**config.mk**
```make
export PLATFORM = asap7
export DESIGN_NAME = fifo_uart_rx
export DESIGN_NICKNAME = d
export VERILOG_FILES = /design/src/rtl/uart_pkg.sv /design/src/rtl/uart_rx.sv /design/src/rtl/fifo_uart_rx.sv
export SDC_FILE = /design/constraint.sdc
export NUM_CORES = 1
export LEC_CHECK = 0
export ABC_CLOCK_PERIOD_IN_PS = 720
export BUFFER_PORTS_ARGS = -buffer_cell BUFx2_ASAP7_75t_R
export CORE_UTILIZATION = 47
export CORNER = BC
export DETAILED_ROUTE_END_ITERATION = 8
export PLACE_DENSITY = 0.74
export SLEW_MARGIN = 5
export SYNTH_ARGS = -nofsm -noshare
export SYNTH_HDL_FRONTEND = slang
export SYNTH_SLANG_ARGS = --single-unit
```
**constraint.sdc**
```tcl
# times in ps, capacitances in fF
create_clock -name clk -period 720 [get_ports clk]
set_input_delay 108 -clock clk [delete_from_list [all_inputs] [get_ports clk]]
set_output_delay 108 -clock clk [all_outputs]
set_load 1 [all_outputs]
```
**src/rtl/uart_pkg.sv**
```systemverilog
// uart_pkg: receiver state encoding and counter sizing shared by the UART blocks
package uart_pkg;

   typedef enum logic [2:0] {IDLE, START, DATA, STOP, WAIT_IDLE} rx_state_t;

   // bits needed to hold a down-counter loaded with at most n-1
   function automatic int cnt_width(input int n);
      return (n > 1) ? $clog2(n) : 1;
   endfunction

endpackage

```
**src/rtl/uart_rx.sv**
```systemverilog
// uart_rx: synchronizes the serial line and deserializes 8N1-style frames
module uart_rx import uart_pkg::*; #(
   parameter int WIDTH         = 8,
   parameter int DIVISOR       = 100,
   parameter int LITTLE_ENDIAN = 0
)(
   input  logic             clk,
   input  logic             i_reset_n,
   input  logic             i_rx_enable,
   input  logic             i_rx,
   output logic [WIDTH-1:0] o_data,
   output logic             o_dv,
   output logic             o_frame_err,
   output logic             o_busy
);

   localparam int CW = cnt_width(DIVISOR);
   localparam int IW = cnt_width(WIDTH);

   rx_state_t        r_state, w_state_nxt;
   logic [1:0]       r_sync;
   logic             r_rxs_d;
   logic [CW-1:0]    r_cnt, w_cnt_nxt;
   logic [IW-1:0]    r_idx, w_idx_nxt;
   logic [WIDTH-1:0] r_shift, w_shift_nxt;
   logic             r_dv, w_dv_nxt, r_ferr, w_ferr_nxt;
   logic             w_rxs, w_exp;

   assign w_rxs       = r_sync[1];
   assign w_exp       = (r_cnt == '0);
   assign o_data      = r_shift;
   assign o_dv        = r_dv;
   assign o_frame_err = r_ferr;
   assign o_busy      = (r_state != IDLE);

   // line synchronizer, previous-sample register for start-edge detection, and FSM state
   always_ff @(posedge clk or negedge i_reset_n) begin
      if (!i_reset_n) begin
         r_sync  <= 2'b11;
         r_rxs_d <= 1'b1;
         r_state <= IDLE;
         r_cnt   <= '0;
         r_idx   <= '0;
         r_shift <= '0;
         r_dv    <= 1'b0;
         r_ferr  <= 1'b0;
      end else begin
         r_sync  <= {r_sync[0], i_rx};
         r_rxs_d <= w_rxs;
         r_state <= w_state_nxt;
         r_cnt   <= w_cnt_nxt;
         r_idx   <= w_idx_nxt;
         r_shift <= w_shift_nxt;
         r_dv    <= w_dv_nxt;
         r_ferr  <= w_ferr_nxt;
      end
   end

   // next state, bit timing and shift logic; enable low overrides everything back to IDLE
   always_comb begin
      w_state_nxt = r_state;
      w_cnt_nxt   = w_exp ? r_cnt : r_cnt - CW'(1);
      w_idx_nxt   = r_idx;
      w_shift_nxt = r_shift;
      w_dv_nxt    = 1'b0;
      w_ferr_nxt  = 1'b0;
      case (r_state)
         IDLE: if (r_rxs_d && !w_rxs) begin
            w_state_nxt = START;
            w_cnt_nxt   = CW'(DIVISOR/2 - 1);
         end
         START: if (w_exp) begin
            w_state_nxt = w_rxs ? IDLE : DATA;
            w_cnt_nxt   = CW'(DIVISOR - 1);
            w_idx_nxt   = '0;
         end
         DATA: if (w_exp) begin
            w_cnt_nxt   = CW'(DIVISOR - 1);
            w_shift_nxt = (LITTLE_ENDIAN != 0) ? {w_rxs, r_shift[WIDTH-1:1]}
                                               : {r_shift[WIDTH-2:0], w_rxs};
            w_idx_nxt   = r_idx + IW'(1);
            w_state_nxt = (r_idx == IW'(WIDTH - 1)) ? STOP : DATA;
         end
         STOP: if (w_exp) begin
            w_dv_nxt    = w_rxs;
            w_ferr_nxt  = !w_rxs;
            w_state_nxt = w_rxs ? IDLE : WAIT_IDLE;
         end
         WAIT_IDLE: w_state_nxt = w_rxs ? IDLE : WAIT_IDLE;
         default: w_state_nxt = IDLE;
      endcase
      if (!i_rx_enable) begin
         w_state_nxt = IDLE;
         w_dv_nxt    = 1'b0;
         w_ferr_nxt  = 1'b0;
      end
   end

endmodule

```
**src/rtl/fifo_uart_rx.sv**
```systemverilog
// fifo_uart_rx: UART receiver feeding a word FIFO with registered status flags
module fifo_uart_rx import uart_pkg::*; #(
   parameter int WIDTH         = 8,
   parameter int DEPTH         = 128,
   parameter int DIVISOR       = 100,
   parameter int LEVEL         = 16,
   parameter int LITTLE_ENDIAN = 0
)(
   input  logic             clk,
   input  logic             i_reset_n,
   input  logic             i_rx_enable,
   input  logic             i_fifo_enable,
   input  logic             i_rx,
   input  logic             i_r_en,
   output logic [WIDTH-1:0] o_r_data,
   output logic             o_full,
   output logic             o_afull,
   output logic             o_empty,
   output logic             o_aempty,
   output logic             o_overflow,
   output logic             o_frame_err,
   output logic             o_busy
);

   localparam int AW = $clog2(DEPTH);

   logic [WIDTH-1:0] r_mem [DEPTH];
   logic [WIDTH-1:0] r_data, w_rx_data;
   logic [AW-1:0]    r_wptr, r_rptr;
   logic [AW:0]      r_count, w_count_nxt;
   logic             r_full, r_afull, r_empty, r_aempty, r_ovf;
   logic             w_dv, w_wr, w_rd;

   uart_rx #(.WIDTH(WIDTH), .DIVISOR(DIVISOR), .LITTLE_ENDIAN(LITTLE_ENDIAN)) u_rx (
      .clk         (clk),
      .i_reset_n   (i_reset_n),
      .i_rx_enable (i_rx_enable),
      .i_rx        (i_rx),
      .o_data      (w_rx_data),
      .o_dv        (w_dv),
      .o_frame_err (o_frame_err),
      .o_busy      (o_busy)
   );

   // a read frees a slot in the same cycle, so a full FIFO still accepts a word alongside a read
   assign w_rd        = i_r_en && !r_empty;
   assign w_wr        = w_dv && i_fifo_enable && (!r_full || i_r_en);
   assign w_count_nxt = r_count + {{AW{1'b0}}, w_wr} - {{AW{1'b0}}, w_rd};

   assign o_r_data   = r_data;
   assign o_full     = r_full;
   assign o_afull    = r_afull;
   assign o_empty    = r_empty;
   assign o_aempty   = r_aempty;
   assign o_overflow = r_ovf;

   // storage array needs no reset; validity is tracked by the pointers
   always_ff @(posedge clk) begin
      if (w_wr) r_mem[r_wptr] <= w_rx_data;
   end

   // pointers, count, read data and flags registered from the next count
   always_ff @(posedge clk or negedge i_reset_n) begin
      if (!i_reset_n) begin
         r_wptr   <= '0;
         r_rptr   <= '0;
         r_count  <= '0;
         r_data   <= '0;
         r_full   <= 1'b0;
         r_afull  <= 1'b0;
         r_empty  <= 1'b1;
         r_aempty <= 1'b1;
         r_ovf    <= 1'b0;
      end else begin
         if (w_wr) r_wptr <= r_wptr + AW'(1);
         if (w_rd) begin
            r_rptr <= r_rptr + AW'(1);
            r_data <= r_mem[r_rptr];
         end
         r_count  <= w_count_nxt;
         r_full   <= (w_count_nxt == (AW+1)'(DEPTH));
         r_afull  <= (w_count_nxt >= (AW+1)'(DEPTH - LEVEL));
         r_empty  <= (w_count_nxt == '0);
         r_aempty <= (w_count_nxt <= (AW+1)'(LEVEL));
         r_ovf    <= w_dv && i_fifo_enable && r_full && !i_r_en;
      end
   end

endmodule

```
==> metrics.txt <==
# TYPE chip_impl_metric gauge
chip_impl_metric{name="transition_time_at_the_pin_with_the_least_slew_margin",unit="ps"} 345.0
chip_impl_metric{name="totalWireLength",unit="mm"} 18.26
chip_impl_info{name="synthTopCellsByArea",value="DFFHQNx1_ASAP7_75t_R (39%), AOI21x1_ASAP7_75t_R (12%), NAND2x1_ASAP7_75t_R (11%), AND3x1_ASAP7_75t_R (9.3%), OA211x2_ASAP7_75t_R (5.7%)"} 1
chip_impl_metric{name="ctsHtreeMaxLevel",unit=""} 2
chip_impl_metric{name="synth.top_cell.area_share",unit="%"} 39.37
chip_impl_info{name="most_common_library_cells_after_synthesis",value="DFFHQNx1_ASAP7_75t_R (1,024), NAND2x1_ASAP7_75t_R (919), AND3x1_ASAP7_75t_R (803)"} 1
chip_impl_info{name="cp_slowest_cell",value="DFFASRHQNx1_ASAP7_75t_R"} 1
chip_impl_metric{name="floorplan.die.width",unit="um"} 42.17
chip_impl_metric{name="finish.instance_area",unit="um^2"} 768.8
chip_impl_metric{name="power_leakage",unit="nW"} 536.8
chip_impl_metric{name="synthesis.instances",unit=""} 5792
chip_impl_metric{name="start_util",unit="%"} 47.31
chip_impl_metric{name="data_required_time_at_the_worst_endpoint",unit="ps"} 801
chip_impl_info{name="setup.worst_path.class",value="register to register"} 1
chip_impl_metric{name="drt-pass1-iter-count",unit=""} 5
chip_impl_metric{name="grt_max_degree",unit=""} 201
chip_impl_metric{name="diodes_inserted",unit=""} 0
chip_impl_metric{name="cts_buffers",unit=""} 55
chip_impl_metric{name="yosysSeqAreaShare",unit="%"} 42.41
chip_impl_metric{name="syn_area",unit="um^2"} 758.5
chip_impl_metric{name="postCtsSetupRepairBufs",unit=""} 0
chip_impl_metric{name="aggregate_global_routing_overflow",unit=""} 0
chip_impl_metric{name="post_cts_resize_count",unit=""} 0
chip_impl_info{name="timing.critical_path.from_type",value="register"} 1
chip_impl_metric{name="floorplan.die_area",unit="um^2"} 1779
chip_impl_info{name="dominantRegCellSynth",value="DFFHQNx1_ASAP7_75t_R"} 1
chip_impl_metric{name="remaining_drc_errors",unit=""} 0
chip_impl_metric{name="max-cap-violations",unit=""} 0
chip_impl_metric{name="clkTransAtPathRegs",unit="ps"} 17
chip_impl_metric{name="io-pin-count",unit=""} 21
chip_impl_info{name="holdCritPathClass",value="primary input to asynchronous set/reset pin"} 1
chip_impl_info{name="cp_common_cell",value="OA211x2_ASAP7_75t_R"} 1
chip_impl_metric{name="drt-wirelength-per-cell",unit="um"} 3.099
chip_impl_metric{name="slew-limit-headroom",unit="%"} -7.799
chip_impl_info{name="synth.largest_area_cell",value="DFFHQNx1_ASAP7_75t_R"} 1
chip_impl_metric{name="cp.arrival",unit="ps"} 588
chip_impl_metric{name="final-hold-violation-count",unit=""} 0
chip_impl_metric{name="cts.path.max_buffers",unit=""} 3
chip_impl_info{name="violations",value="max-slew violations"} 1
chip_impl_metric{name="area_delta_synth_final",unit="%"} 1.349
chip_impl_metric{name="gp_congestion",unit=""} 0.5822
chip_impl_metric{name="peakVddDrop",unit="V"} 0.005807
chip_impl_metric{name="yosys_warnings",unit=""} 1
chip_impl_metric{name="p_per_cell_area",unit="nW/um^2"} 8435
chip_impl_metric{name="finalCritPeriodShare",unit="%"} 70.35
chip_impl_metric{name="skew",unit="ps"} 14.43
chip_impl_metric{name="wl_m2",unit="mm"} 6.638
chip_impl_metric{name="synth-async-reset-ratio",unit="%"} 5.622
chip_impl_metric{name="route.m3.wl",unit="mm"} 8.978
chip_impl_metric{name="detailed_place_hpwl",unit="mm"} 10.89
chip_impl_info{name="run_status",value="finished with violations"} 1
chip_impl_metric{name="regToRegSetupSlack",unit="ps"} 213
chip_impl_info{name="endpoint_kind",value="register"} 1
chip_impl_metric{name="detail_route.vias_per_cell",unit=""} 9.006
chip_impl_metric{name="crit_path_max_fanout",unit=""} 59
chip_impl_metric{name="ys_ff_latch",unit=""} 1085
chip_impl_metric{name="grtUsageTotal",unit="%"} 11.98
chip_impl_metric{name="die_height",unit="um"} 42.17
chip_impl_metric{name="finish.net_count",unit=""} 5480
chip_impl_metric{name="critical_path.max_stage_delay",unit="ps"} 93
chip_impl_metric{name="drt-initial-drc-count",unit=""} 1451
chip_impl_info{name="yosysMostFrequentCell",value="DFFHQNx1_ASAP7_75t_R"} 1
chip_impl_metric{name="finalSetupTns",unit="ps"} 0
chip_impl_metric{name="report.final.setup_viol",unit=""} 0
chip_impl_info{name="tritoncts",value="built"} 1
chip_impl_metric{name="grt_first_pass_wirelength",unit="mm"} 26.96
chip_impl_metric{name="antenna_left",unit=""} 0
chip_impl_metric{name="layout-drive-gt1-share",unit="%"} 19.51
chip_impl_info{name="grt_setup_unrepaired",value="no"} 1
chip_impl_metric{name="std_cell_rows",unit=""} 148
chip_impl_metric{name="numPortBuffers",unit=""} 20
chip_impl_metric{name="maxSlewViolCount",unit=""} 41
chip_impl_metric{name="core",unit="um^2"} 1603
chip_impl_metric{name="post-route-min-period",unit="ps"} 506.5
chip_impl_metric{name="grt_pass1_vias",unit=""} 45490
chip_impl_metric{name="via_count",unit=""} 53050
chip_impl_info{name="root_buffer",value="BUFx8_ASAP7_75t_R"} 1
chip_impl_metric{name="cts_num_sinks",unit=""} 1085
chip_impl_metric{name="post_cts_hold_buffer_count",unit=""} 0
chip_impl_metric{name="m4RoutedLength",unit="mm"} 2.240
chip_impl_info{name="crit_chain",value="INVx2 -> AND2x2 -> BUFx3 -> OA211x2 -> OR5x1 -> AO21x1 -> OA211x2 -> AO221x1"} 1
chip_impl_metric{name="dpl-instance-area",unit="um^2"} 741.8
chip_impl_metric{name="synth_cell_types",unit=""} 45
chip_impl_metric{name="synthesis.area_per_instance",unit="um^2"} 0.1310
chip_impl_metric{name="insertion_delay",unit="ps"} 91
chip_impl_metric{name="maxClockFrequency",unit="MHz"} 1974
cell usage in the layout (no fill, tap or decap), types with 5 or more instances in the layout:
| master | netlist | layout |
|---|---|---|
| NAND2x1_ASAP7_75t_R | 919 | 919 |
| OR2x2_ASAP7_75t_R | 17 | 17 |
| INVx3_ASAP7_75t_R | 1 | 9 |
| AO21x1_ASAP7_75t_R | 169 | 169 |
| OR5x1_ASAP7_75t_R | 40 | 40 |
| AOI21x1_ASAP7_75t_R | 765 | 765 |
| OA211x2_ASAP7_75t_R | 369 | 369 |
| AND3x1_ASAP7_75t_R | 803 | 797 |
| AND2x2_ASAP7_75t_R | 41 | 41 |
| DFFASRHQNx1_ASAP7_75t_R | 61 | 61 |
| AO221x1_ASAP7_75t_R | 8 | 8 |
| OA33x2_ASAP7_75t_R | 14 | 14 |
| BUFx2_ASAP7_75t_R | 483 | 29 |
| NAND3x1_ASAP7_75t_R | 6 | 6 |
| BUFx12_ASAP7_75t_R | 0 | 11 |
| BUFx3_ASAP7_75t_R | 36 | 48 |
| XNOR2x2_ASAP7_75t_R | 19 | 19 |
| NAND2x2_ASAP7_75t_R | 5 | 5 |
| AND4x1_ASAP7_75t_R | 20 | 20 |
| BUFx8_ASAP7_75t_R | 0 | 5 |
| BUFx6f_ASAP7_75t_R | 8 | 27 |
| BUFx4f_ASAP7_75t_R | 3 | 7 |
| INVx1_ASAP7_75t_R | 423 | 421 |
| DFFHQNx1_ASAP7_75t_R | 1024 | 1024 |
| AO33x2_ASAP7_75t_R | 65 | 65 |
| BUFx24_ASAP7_75t_R | 0 | 5 |
| AO32x1_ASAP7_75t_R | 5 | 5 |
| OAI21x1_ASAP7_75t_R | 27 | 27 |
| OR4x1_ASAP7_75t_R | 20 | 20 |
| TIEHIx1_ASAP7_75t_R | 1 | 61 |
| OA21x2_ASAP7_75t_R | 316 | 316 |
| OR3x1_ASAP7_75t_R | 65 | 65 |
| BUFx16f_ASAP7_75t_R | 0 | 56 |
| NOR2x1_ASAP7_75t_R | 29 | 27 |
per-layer routing:
| layer | track usage [%] | part of all wire (%) | up-vias |
|---|---|---|---|
| M6 | 0 | 0.022 | 0 |
| M3 | 24.50 | 49 | 3802 |
| M1 | - | - | 19250 |
| M5 | 1.853 | 2.2 | 4 |
| M2 | 29.50 | 36 | 29720 |
| M7 | 0 | 0 | - |
| M4 | 2.474 | 12 | 275 |
power breakdown:
group / internal, mW / switching [mW] / leakage [nW] / total, mW
clock: 0.949 / 0.833 / 24.6 / 1.78
sequential: 2.29 / 0.0798 / 139 / 2.37
combinational: 1.04 / 1.29 / 373 / 2.34
total: 4.28 / 2.21 / 537 / 6.48
stage by stage:
stage	instances	util [%]	total power, mW	hold WS (ps)	setup WS [ps]
after floorplan	5852	-	4.388	30.83	392.4
final	5890	47.95	6.485	17.07	213.5
after global routing	5890	47.95	6.596	9.719	215.9
after detailed placement	5783	46.27	4.720	31.37	246.3
after global placement	5783	46.27	4.724	31.01	258.0
after CTS	5886	47.87	6.426	8.005	244.9
flip-flops by register name (all words and copies together), names as in the netlist:
register          flops
u_rx.o_frame_err      1
u_rx.o_data           8
o_afull               1
u_rx.o_dv             1
o_r_data              8
r_mem              1024
o_overflow            1
u_rx.r_state          3
u_rx.r_cnt            7
r_wptr                7
o_empty               1
r_count               8
o_full                1
o_aempty              1
r_rptr                7
u_rx.r_idx            3
u_rx.r_rxs_d          1
u_rx.r_sync           2
cell families after synthesis:
group                    count (synthesis)  synth area share, %
AO/OA/AOI/OAI                         1752                26.19
flip-flops                            1085                42.41
other                                    1             0.005766
adder cells (fa/ha/maj)                  1              0.02691
AND/OR/NAND/NOR                       1970                23.08
XOR/XNOR                                23               0.4863
buffers and inverters                  960                7.802
worst max-delay path, delay by kind of cell (launching register included):
| family | cells | cell delay, ps |
|---|---|---|
| compound gates | 4 | 129 |
| buf+inv | 2 | 123 |
| flops | 1 | 93 |
| simple gates | 2 | 98 |
final cells by class:
class                      count  area [um^2]
sequential                  1085        321.7
clock buffer                  89        23.78
tap                          371        10.82
clock inverter                14        1.910
fill                        7480        834.5
tie                           61        2.668
timing repair buffer          99        10.88
multi-input combinational   3746        378.2
inverter                     425        18.79
worst paths after layout:
path                       cells past startpoint                       end                     start
max reg2reg                                    8   o_r_data[6]$_DFFE_PN0P_     r_rptr[2]$_DFFE_PN0P_
min reg2reg                                    1  u_rx.r_sync[1]$_DFF_PN1_  u_rx.r_sync[0]$_DFF_PN1_
max in group asynchronous                      2        o_aempty$_DFF_PN1_                 i_reset_n
max                                            8   o_r_data[6]$_DFFE_PN0P_     r_rptr[2]$_DFFE_PN0P_
min in group clk                               1  u_rx.r_sync[0]$_DFF_PN1_                      i_rx
min                                            1   u_rx.r_cnt[6]$_DFF_PN0_                 i_reset_n
No activity file was read; power rests on OpenSTA's default activity.
